==> src/rtl/cmd_link_sequencer.sv <==
// Sequences a 3-byte pilot command frame (sync, encrypted cmd, checksum) through the
// OTP encryption unit and the UART transmitter, on input change or heartbeat.
module cmd_link_sequencer #(
   parameter logic [7:0]  SYNC_BYTE        = 8'hA5,
   parameter int unsigned HEARTBEAT_CYCLES = 3840000,
   parameter int unsigned TIMEOUT_CYCLES   = 65535
) (
   input  logic       clk,
   input  logic       reset,
   input  logic       mode,
   input  logic [1:0] upDown,
   input  logic [1:0] forwardBack,
   input  logic [1:0] rightLeft,
   output logic [7:0] enc_data,
   output logic       enc_passthrough,
   output logic       enc_start,
   input  logic [7:0] enc_result,
   input  logic       enc_done,
   output logic [7:0] uart_tx,
   output logic       uart_load_data,
   output logic       start_uart,
   input  logic       tx_done,
   output logic       busy,
   output logic       frame_sent,
   output logic       timeout_err,
   output logic [7:0] frame_count
);

   localparam int unsigned HbW = $clog2(HEARTBEAT_CYCLES);
   localparam int unsigned ToW = $clog2(TIMEOUT_CYCLES + 1);
   localparam logic [HbW-1:0] HbLast = HbW'(HEARTBEAT_CYCLES - 1);
   localparam logic [ToW-1:0] ToLast = ToW'(TIMEOUT_CYCLES - 1);

   typedef enum logic [2:0] {StIdle, StEncReq, StEncWait, StLoad, StStart, StTxWait} state_t;

   state_t           r_state;
   logic [1:0]       r_idx;
   logic [7:0]       r_cmd_lat;
   logic [7:0]       r_last_cmd;
   logic [HbW-1:0]   r_hb_cnt;
   logic [ToW-1:0]   r_wait;

   logic [6:0]       w_bits;
   logic [7:0]       w_cmd;
   logic             w_trigger;

   assign w_bits    = {mode, upDown, forwardBack, rightLeft};
   assign w_cmd     = {w_bits, ^w_bits};
   assign w_trigger = (w_cmd != r_last_cmd) || (r_hb_cnt == HbLast);
   assign busy      = (r_state != StIdle);

   always_ff @(posedge clk or negedge reset) begin
      if (!reset) begin
         r_state         <= StIdle;
         r_idx           <= 2'd0;
         r_cmd_lat       <= 8'h00;
         r_last_cmd      <= 8'h00;
         r_hb_cnt        <= '0;
         r_wait          <= '0;
         enc_data        <= 8'h00;
         enc_passthrough <= 1'b0;
         enc_start       <= 1'b0;
         uart_tx         <= 8'h00;
         uart_load_data  <= 1'b0;
         start_uart      <= 1'b0;
         frame_sent      <= 1'b0;
         timeout_err     <= 1'b0;
         frame_count     <= 8'h00;
      end else begin
         enc_start      <= 1'b0;
         uart_load_data <= 1'b0;
         start_uart     <= 1'b0;
         frame_sent     <= 1'b0;
         timeout_err    <= 1'b0;
         case (r_state)
            StIdle: begin
               if (w_trigger) begin
                  r_state         <= StEncReq;
                  r_idx           <= 2'd0;
                  r_cmd_lat       <= w_cmd;
                  r_hb_cnt        <= '0;
                  enc_data        <= SYNC_BYTE;
                  enc_passthrough <= 1'b1;
                  enc_start       <= 1'b1;
               end else if (r_hb_cnt != HbLast) begin
                  r_hb_cnt <= r_hb_cnt + HbW'(1);
               end
            end
            StEncReq: begin
               r_state <= StEncWait;
               r_wait  <= '0;
            end
            StEncWait: begin
               if (enc_done) begin
                  uart_tx        <= enc_result;
                  uart_load_data <= 1'b1;
                  r_state        <= StLoad;
               end else if (r_wait == ToLast) begin
                  timeout_err <= 1'b1;
                  r_hb_cnt    <= '0;
                  r_state     <= StIdle;
               end else begin
                  r_wait <= r_wait + ToW'(1);
               end
            end
            StLoad: begin
               start_uart <= 1'b1;
               r_state    <= StStart;
            end
            StStart: begin
               r_state <= StTxWait;
               r_wait  <= '0;
            end
            StTxWait: begin
               if (tx_done) begin
                  uart_tx <= 8'h00;
                  if (r_idx != 2'd2) begin
                     r_idx     <= r_idx + 2'd1;
                     r_state   <= StEncReq;
                     enc_start <= 1'b1;
                     // uart_tx still holds the encrypted cmd byte when leaving byte1
                     if (r_idx == 2'd0) begin
                        enc_data        <= r_cmd_lat;
                        enc_passthrough <= 1'b0;
                     end else begin
                        enc_data        <= SYNC_BYTE ^ uart_tx;
                        enc_passthrough <= 1'b1;
                     end
                  end else begin
                     r_last_cmd  <= r_cmd_lat;
                     frame_count <= frame_count + 8'd1;
                     frame_sent  <= 1'b1;
                     r_state     <= StIdle;
                  end
               end else if (r_wait == ToLast) begin
                  uart_tx     <= 8'h00;
                  timeout_err <= 1'b1;
                  r_hb_cnt    <= '0;
                  r_state     <= StIdle;
               end else begin
                  r_wait <= r_wait + ToW'(1);
               end
            end
            default: r_state <= StIdle;
         endcase
      end
   end

endmodule

==> config.mk <==
export PLATFORM = ihp-sg13g2
export DESIGN_NAME = cmd_link_sequencer
export DESIGN_NICKNAME = d
export VERILOG_FILES = /design/src/rtl/cmd_link_sequencer.sv
export SDC_FILE = /design/constraint.sdc
export NUM_CORES = 1
export LEC_CHECK = 0
export BUFFER_PORTS_ARGS = -buffer_cell sg13g2_buf_4
export CELL_PAD_IN_SITES_DETAIL_PLACEMENT = 1
export CELL_PAD_IN_SITES_GLOBAL_PLACEMENT = 1
export CORE_ASPECT_RATIO = 0.9
export CORE_MARGIN = 20
export CORE_UTILIZATION = 25
export DETAILED_ROUTE_END_ITERATION = 8
export GPL_ROUTABILITY_DRIVEN = 0
export MAX_ROUTING_LAYER = Metal4
export PLACE_DENSITY_LB_ADDON = 0.1
export SYNTH_ARGS = -nofsm -noshare
export SYNTH_HDL_FRONTEND = slang
export SYNTH_SLANG_ARGS = --single-unit
==> constraint.sdc <==
create_clock -name clk -period 1.9 [get_ports clk]
set_clock_uncertainty 0.1 [all_clocks]
set_input_delay 0.19 -clock clk [delete_from_list [all_inputs] [get_ports clk]]
set_output_delay 0.19 -clock clk [all_outputs]
set_load 0.01 [all_outputs]
==> metrics.yaml, run 1 <==
status: "complete, but fails checks"
failed_checks: "fanout limit"
p_int_mw: 4.955
grt_pass1_wl_um: 26040
die_area_um2: 48290
setup_tns_ns: 0
antenna_left: 0
cp_slowest_stage_delay_ns: 0.37
fin_cells: 585
clock-sinks: 89
grt-busiest-layer: "Metal2"
peakVddDrop_mv: 7.020
cts_tree: "done"
drc: 0
clk_latency_ns: 0.30
switching_share_pct: 22.96
worstPathArrival_ns: 1.86
dp.cells: 536
cp-end-kind: "register"
synth_cell_types: 31
synth_fp_nets: 478
synth_ff_type: "dfrbpq_1"
cts-buffers-inserted: 17
finalWorstPathRequiredPeriod_ns: 1.777
grt_pass1_vias: 4021
crit_family: "buffers and inverters"
drt_iter0_drc: 78
p_comb_share_pct: 20.5
cp.depth: 12
clockBufferDepth: 2
die_w_um: 229.4
worstSetupPathType: "in2reg"
synth_top_area_cell: "dfrbpq_1"
drv_slew: 0
crit_path_cell_trace: "dlygate4sd3_1 -> buf_4 -> xor2_1 -> xnor2_1 -> xnor2_1 -> xor2_1 -> buf_1 -> buf_1 -> nor3_2 -> buf_2 -> a21o_1 -> a21o_1"
antenna_found_initial: 0
use_metal2_pct: 10.46
cp_max_fo: 4
num-nets-final: 599
drt-wirelength-per-cell_um: 28.39
slew-limit-headroom_pct: 88.33
syn_area_um2: 8074
wirelength_um: 16610
yosys_warnings: 1
p_switching_mw: 1.477
required_ns: 1.98
worstMarginPinSlew_ns: 0.2925
synth_area_per_cell_um2: 17.59
timing.fmax_ghz: 0.5628
drive_gt1_share_pct: 14.02
tap_cells: 0
layout_commonest_cell: "dfrbpq_1"
synth_top_area_share_pct: 54.00
drv_fanout: 1
seq_power_share_pct: 50.4
leakagePower_nw: 1349
setup_viol: 0
num_vias: 3540
cp-start-kind: "primary input"
hp-class: "in2reg"
hold_viol_final: 0
whs_ns: 0.06712
cts-htree-levels: 4
grt_util_metal3_pct: 8.596
die_y_um: 210.5
grt_max_degree: 17
power_mw: 6.433
start_util_pct: 25.67
via_per_inst: 6.051
ys_top_cells_by_area: "dfrbpq_1 (54%), xnor2_1 (4.7%), nand2_1 (4.3%), mux2_1 (4.3%), o21ai_1 (3.7%)"
core_region_area_um2: 31450
layout_common_cells: "dfrbpq_1 (89), buf_4 (53), buf_1 (52)"
worstHoldPathCells: 4
pwr-share-clk_pct: 29.1
area_delta_synth_final_pct: 25.19
dr.pass1.iters: 4
period_share_pct: 93.51
grt_use_total_pct: 6.520
final_util_pct: 32.14
cap_violations: 0
synth_cells: 459
ff2ff_path_depth: 9
power_density_nw_per_um2: 636.4
ys_seq_area_share_pct: 54.00
use_metal4_pct: 0
port_buffers: 49
ff_latch_area_um2: 4360
n_fill_cell: 2222
crit_path_top_delay_cell: "dlygate4sd3_1"
grt_overflow: 0
worst-path-buf-inv: 5
dpl.hpwl_um: 12630
n_antenna_cell: 0
multi_input_area_um2: 3344
placementRows: 44
cts_root_buf: "buf_8"
path_clk_slew_ns: 0.03
synth-seq-cells: 89
io_pins: 50
[what timing repair did]
| action | CTS | global route |
|---|---|---|
| resized for setup | 0 | 1 |
| setup buffers | 0 | 8 |
| endpoints found under the setup margin | 0 | 32 |
| hold endpoints to repair | 17 | 0 |
| hold buffers | 17 | 0 |
[registers in the layout, summed over array words and instances (netlist names)]
register	count
uart_tx	8
start_uart	1
frame_sent	1
uart_load_data	1
r_idx	2
r_cmd_lat	8
frame_count	8
enc_passthrough	1
enc_data	8
r_wait	16
r_state	3
r_hb_cnt	22
enc_start	1
timeout_err	1
r_last_cmd	8
[power groups by stage]
stage          Clock, mW  Sequential, mW  Combinational [mW]
2_1_floorplan          0            3.20               0.757
3_3_place_gp           0            3.28                1.29
3_5_place_dp           0            3.28                1.29
4_1_cts             1.92            3.26                1.32
5_1_grt             2.00            3.30                1.48
6_report            1.87            3.24                1.32
[metal layers]
layer   wire (um)  vias to the layer above
Metal4         86                        0
Metal3       7911                       18
Metal1          -                     1899
Metal5          0                        -
Metal2       8608                     1623
[worst register-to-register path, delay by kind of cell, from the launching register on]
family	cells	stage delay, ns
and+or+nand+nor	6	0.85
buffers and inverters	2	0.27
DFF	1	0.26
xor gates and xnor gates	1	0.11
[synthesized netlist by cell type, types with 8 or more instances]
master / n
and2_1: 9
xor2_1: 12
a21oi_1: 14
nor2_1: 41
mux2_1: 19
a21o_1: 11
a22oi_1: 10
dfrbpq_1: 89
o21ai_1: 33
inv_1: 20
nor4_1: 8
nand4_1: 16
nand2_1: 48
buf_1: 16
nand3_1: 28
xnor2_1: 26
nor3_1: 18
[area by class of cell]
cell class | count | share of cell area, %
Timing Repair Buffer | 128 | 14.92
Multi-Input combinational cell | 324 | 33.08
Inverter | 20 | 1.077
Clock inverter | 7 | 0.3770
Clock buffer | 17 | 7.413
Sequential cell | 89 | 43.13
[metrics by stage]
stage,worst slack [ns],cell area [um^2]
6_report,0.1233,10110
5_1_grt,-0.02032,10110
4_1_cts,0.05606,10030
3_5_place_dp,0.09461,8967
3_3_place_gp,0.1241,8967
2_1_floorplan,0.3083,8074
[cells by family after synthesis]
group | after synthesis | share of synthesized area, %
mux | 19 | 4.270
buf+inv | 46 | 4.652
compound gates | 68 | 8.355
simple gates | 199 | 21.89
xor+xnor | 38 | 6.832
flops | 89 | 54.00
[path summary, 6_finish.rpt]
kind | start | end | slack, ns
worst max-delay path | upDown[1] | r_hb_cnt[6]$_DFFE_PN0P_ | 0.12
worst min-delay path | tx_done | r_idx[0]$_DFFE_PN0P_ | 0.07
worst max register to register | r_state[2]$_DFFE_PN0P_ | frame_count[7]$_DFFE_PN0P_ | 0.19
worst min register to register | frame_count[7]$_DFFE_PN0P_ | frame_count[7]$_DFFE_PN0P_ | 0.19
max in group asynchronous | reset | frame_count[1]$_DFFE_PN0P_ | 0.75
min in group asynchronous | reset | uart_tx[6]$_DFFE_PN0P_ | 0.38
No activity file was read; power rests on OpenSTA's default activity.
==> run 2: changes to the inputs <==
- REMOVE_ABC_BUFFERS: default -> 1
==> metrics.yaml, run 2 (synthesis gave the netlist of run 1 again) <==
status: "complete, but fails checks"
failed_checks: "fanout limit"
largest-register: "r_hb_cnt"
cts-buffers-inserted: 17
crit_path_cell_trace: "dlygate4sd3_1 -> buf_4 -> xor2_1 -> xnor2_1 -> xnor2_1 -> xor2_1 -> buf_2 -> or3_1 -> buf_2 -> o21ai_1 -> a21o_1"
drv_fanout: 1
layout_commonest_cell: "dfrbpq_1"
num-nets-final: 599
dp_slack_ns: 0.06062
clock-sinks: 89
grt_use_total_pct: 6.832
drt_iter0_drc: 77
drv_slew: 0
clk_latency_ns: 0.30
n_antenna_cell: 0
antenna_left: 0
reg.largest.list: "r_hb_cnt x22, r_wait x16"
antenna_found_initial: 0
port_buffers: 49
via_per_inst: 5.998
largest_reg_flops: 22
power_density_nw_per_um2: 639.5
n_fill_cell: 2209
whs_ns: 0.01473
wirelength_um: 17240
crit_end: "r_hb_cnt[4]$_DFFE_PN0P_"
setup_ws_ns: 0.1117
die_y_um: 210.5
reg2reg_slack_ns: 0.20
cp_slowest_stage_delay_ns: 0.35
ff2ff_path_depth: 9
switching_share_pct: 23.45
setup_viol: 0
placementRows: 44
dp.cells: 540
grt_pass1_wl_um: 27360
area_delta_synth_final_pct: 25.42
pwr-share-clk_pct: 29.1
reg2reg_from: "r_wait[11]$_DFFE_PN0P_"
grt_max_degree: 17
period_share_pct: 94.12
worstPathArrival_ns: 1.86
cts_root_buf: "buf_8"
p_switching_mw: 1.519
finalWorstPathRequiredPeriod_ns: 1.788
cp_max_fo: 8
grt_pass1_vias: 4038
grt_overflow: 0
path_clk_slew_ns: 0.03
rsz0062_at_grt: "false"
fin_cells: 585
core_region_area_um2: 31450
timing.fmax_ghz: 0.5592
wl_metal4_um: 20
reg2reg_to: "r_hb_cnt[19]$_DFFE_PN0P_"
io_pins: 50
p_int_mw: 4.956
cp-end-kind: "register"
final_util_pct: 32.19
start_util_pct: 25.67
seq_power_share_pct: 50.3
wirelength_metal2_um: 8845
cts_tree: "done"
cts-htree-levels: 4
worstSetupPathType: "in2reg"
p_comb_share_pct: 20.6
required_ns: 1.98
dpl_cell_area_um2: 9005
die_w_um: 229.4
critPathLaunch: "forwardBack[0]"
routed-wl-metal3_um: 8374
hold_viol_final: 0
peakVddDrop_mv: 7.526
tap_cells: 0
num_vias: 3509
drt-wirelength-per-cell_um: 29.47
die_area_um2: 48290
power_mw: 6.476
layout_common_cells: "dfrbpq_1 (89), buf_4 (52), buf_1 (50)"
hp-class: "in2async"
dr.pass1.iters: 4
dpl.hpwl_um: 13330
clockBufferDepth: 2
cap_violations: 0
cp-start-kind: "primary input"
drc: 0
crit_path_top_delay_cell: "dlygate4sd3_1"
slew-limit-headroom_pct: 85.49
leakagePower_nw: 1349
final_area_um2: 10130
drive_gt1_share_pct: 14.70
setup_tns_ns: 0
worstMarginPinSlew_ns: 0.3638
==> run 2: final cells by class <==
class / count / area (um^2) / area share [%]
repair buffers: 128 / 1513 / 14.94
inverters: 20 / 108.9 / 1.075
flip-flops and latches: 89 / 4360 / 43.06
multi-input cells: 324 / 3357 / 33.15
clock inverters: 7 / 38.10 / 0.3763
clock buffers: 17 / 749.3 / 7.400
==> run 2: worst min path at each step <==
stage | startpoint | endpoint | slack [ns]
6_report | reset | r_state[1]$_DFFE_PN0P_ | 0.01
2_1_floorplan | r_hb_cnt[3]$_DFFE_PN0P_ | r_hb_cnt[3]$_DFFE_PN0P_ | 0.17
5_1_grt | reset | r_state[1]$_DFFE_PN0P_ | 0.004
4_1_cts | reset | r_hb_cnt[17]$_DFFE_PN0P_ | 0.01
3_3_place_gp | frame_count[7]$_DFFE_PN0P_ | frame_count[7]$_DFFE_PN0P_ | 0.17
3_5_place_dp | frame_count[7]$_DFFE_PN0P_ | frame_count[7]$_DFFE_PN0P_ | 0.18
==> run 2: critical path, delay by kind of cell <==
kind,cells,cell delay [ns]
and+or+nand+nor,1,0.21
buffers and inverters,4,0.71
xor gates and xnor gates,4,0.53
AOI/OAI and AO/OA,2,0.23
==> run 2: layer usage <==
layer	track usage [%]	vias up	share of wire, %
Metal5	-	-	0
Metal4	0	0	0.12
Metal3	8.933	6	49
Metal2	11.05	1608	51
Metal1	-	1895	-
==> run 2: what timing repair did <==
action | CTS | global route
hold buffers | 16 | 0
endpoints found under the setup margin | 0 | 29
setup buffers | 0 | 5
hold endpoints to repair | 16 | 0
gates resized for setup | 0 | 2
==> run 2: power by group through the flow <==
stage	clock network [mW]	registers, mW	logic [mW]
5_1_grt	2.00	3.31	1.50
4_1_cts	1.93	3.27	1.35
3_3_place_gp	0	3.30	1.32
2_1_floorplan	0	3.23	0.668
6_report	1.88	3.26	1.34
3_5_place_dp	0	3.29	1.32
==> run 3: changes to the inputs <==
- CORE_UTILIZATION: 25 -> 45
==> metrics.yaml, run 3 (synthesis gave the netlist of run 1 again) <==
status: "complete, but fails checks"
failed_checks: "fanout limit"
die_w_um: 181.2
worstSetupPathType: "in2reg"
core_region_area_um2: 17010
drc: 0
dp.cells: 534
reg.largest.list: "r_hb_cnt x22, r_wait x16"
antenna_left: 0
io_pins: 50
clk_latency_ns: 0.30
hold_viol_final: 0
tap_cells: 0
timing.fmax_ghz: 0.5426
leakagePower_nw: 446.2
die_y_um: 167.1
start_util_pct: 47.46
via_per_inst: 6.213
power_density_nw_per_um2: 636.6
placementRows: 32
drive_gt1_share_pct: 14.33
n_antenna_cell: 0
cp-end-kind: "register"
hp-class: "in2reg"
antenna_found_initial: 0
dpl.hpwl_um: 11770
largest_reg_flops: 22
wirelength_um: 15980
final_area_um2: 10110
fin_cells: 586
drt_iter0_drc: 105
setup_viol: 0
clock-sinks: 89
peakVddDrop_mv: 13.16
area_delta_synth_final_pct: 25.24
clockBufferDepth: 2
port_buffers: 49
cts-buffers-inserted: 17
layout_commonest_cell: "dfrbpq_1"
grt_use_total_pct: 10.18
grt_max_degree: 17
die_area_um2: 30270
cp-start-kind: "primary input"
cap_violations: 0
layout_common_cells: "dfrbpq_1 (89), buf_1 (54), buf_4 (50)"
cts_tree: "done"
cp_max_fo: 8
worstPathArrival_ns: 1.92
drt-wirelength-per-cell_um: 27.26
power_mw: 6.437
required_ns: 1.98
drv_slew: 0
grt_pass1_vias: 3939
worstMarginPinSlew_ns: 0.2653
num_vias: 3641
largest-register: "r_hb_cnt"
cts_root_buf: "buf_8"
grt_overflow: 0
path_clk_slew_ns: 0.03
num-nets-final: 600
slew-limit-headroom_pct: 89.42
finalWorstPathRequiredPeriod_ns: 1.843
dr.pass1.iters: 4
dpl_cell_area_um2: 8943
drv_fanout: 1
grt_pass1_wl_um: 25790
period_share_pct: 97.00
cts-htree-levels: 4
run 3: per-stage QoR:
step	setup TNS [ns]	hold WS (ns)	util [%]	setup slack (ns)
after CTS	0	0.04310	58.74	0.004323
after global routing	-0.9339	0.06316	59.44	-0.07720
after global placement	0	0.1798	52.57	0.1276
after detailed placement	0	0.1800	52.57	0.07227
final	0	0.05608	59.44	0.05700
after floorplan	-0.5452	0.1723	-	-0.2201
run 3: metal layers:
layer   part of all wire [%]  wire [um]  vias to the layer above  GRT usage [%]
Metal4                   1.2        196                        0              0
Metal3                    45       7130                       38          11.74
Metal5                     0          0                        -              -
Metal2                    54       8651                     1709          18.32
Metal1                     -          -                     1894              -
run 3: where the power goes:
part           switching [mW]  internal, mW
Clock                   0.599          1.27
Sequential              0.191          3.03
Combinational           0.691         0.652
Total                    1.48          4.96
run 3: critical path, cell delays in order:
cell,delay (ns)
dlygate4sd3_1,0.35
buf_4,0.10
xor2_1,0.14
xnor2_1,0.13
xnor2_1,0.20
xor2_1,0.13
buf_2,0.11
or3_1,0.21
buf_2,0.14
nor3_1,0.12
a21o_1,0.10
run 3: layout make-up:
| type | count | area [um^2] |
|---|---|---|
| clock buffers | 17 | 749.3 |
| clock inverters | 7 | 38.10 |
| fillers | 1065 | 6900 |
| inverters | 20 | 108.9 |
| multi-input cells | 324 | 3366 |
| flip-flops and latches | 89 | 4360 |
| repair buffers | 129 | 1490 |
run 3: worst paths after layout:
check	start	endpoint	slack, ns	depth (start not counted)
max in group asynchronous	reset	frame_count[2]$_DFFE_PN0P_	1.16	3
worst min register to register	frame_count[7]$_DFFE_PN0P_	frame_count[7]$_DFFE_PN0P_	0.18	1
worst max register to register	r_hb_cnt[5]$_DFFE_PN0P_	r_hb_cnt[4]$_DFFE_PN0P_	0.15	9
worst min-delay path	tx_done	r_idx[0]$_DFFE_PN0P_	0.06	4
worst max-delay path	mode	r_hb_cnt[10]$_DFFE_PN0P_	0.06	11
min in group asynchronous	reset	enc_data[4]$_DFFE_PN0P_	0.15	2
run 3: timing repair:
item                                   CTS  global route
setup buffers                            0            12
endpoints found under the hold margin   16             0
resized for setup                        0             4
setup endpoints to repair                0            29
hold buffers                            16             0
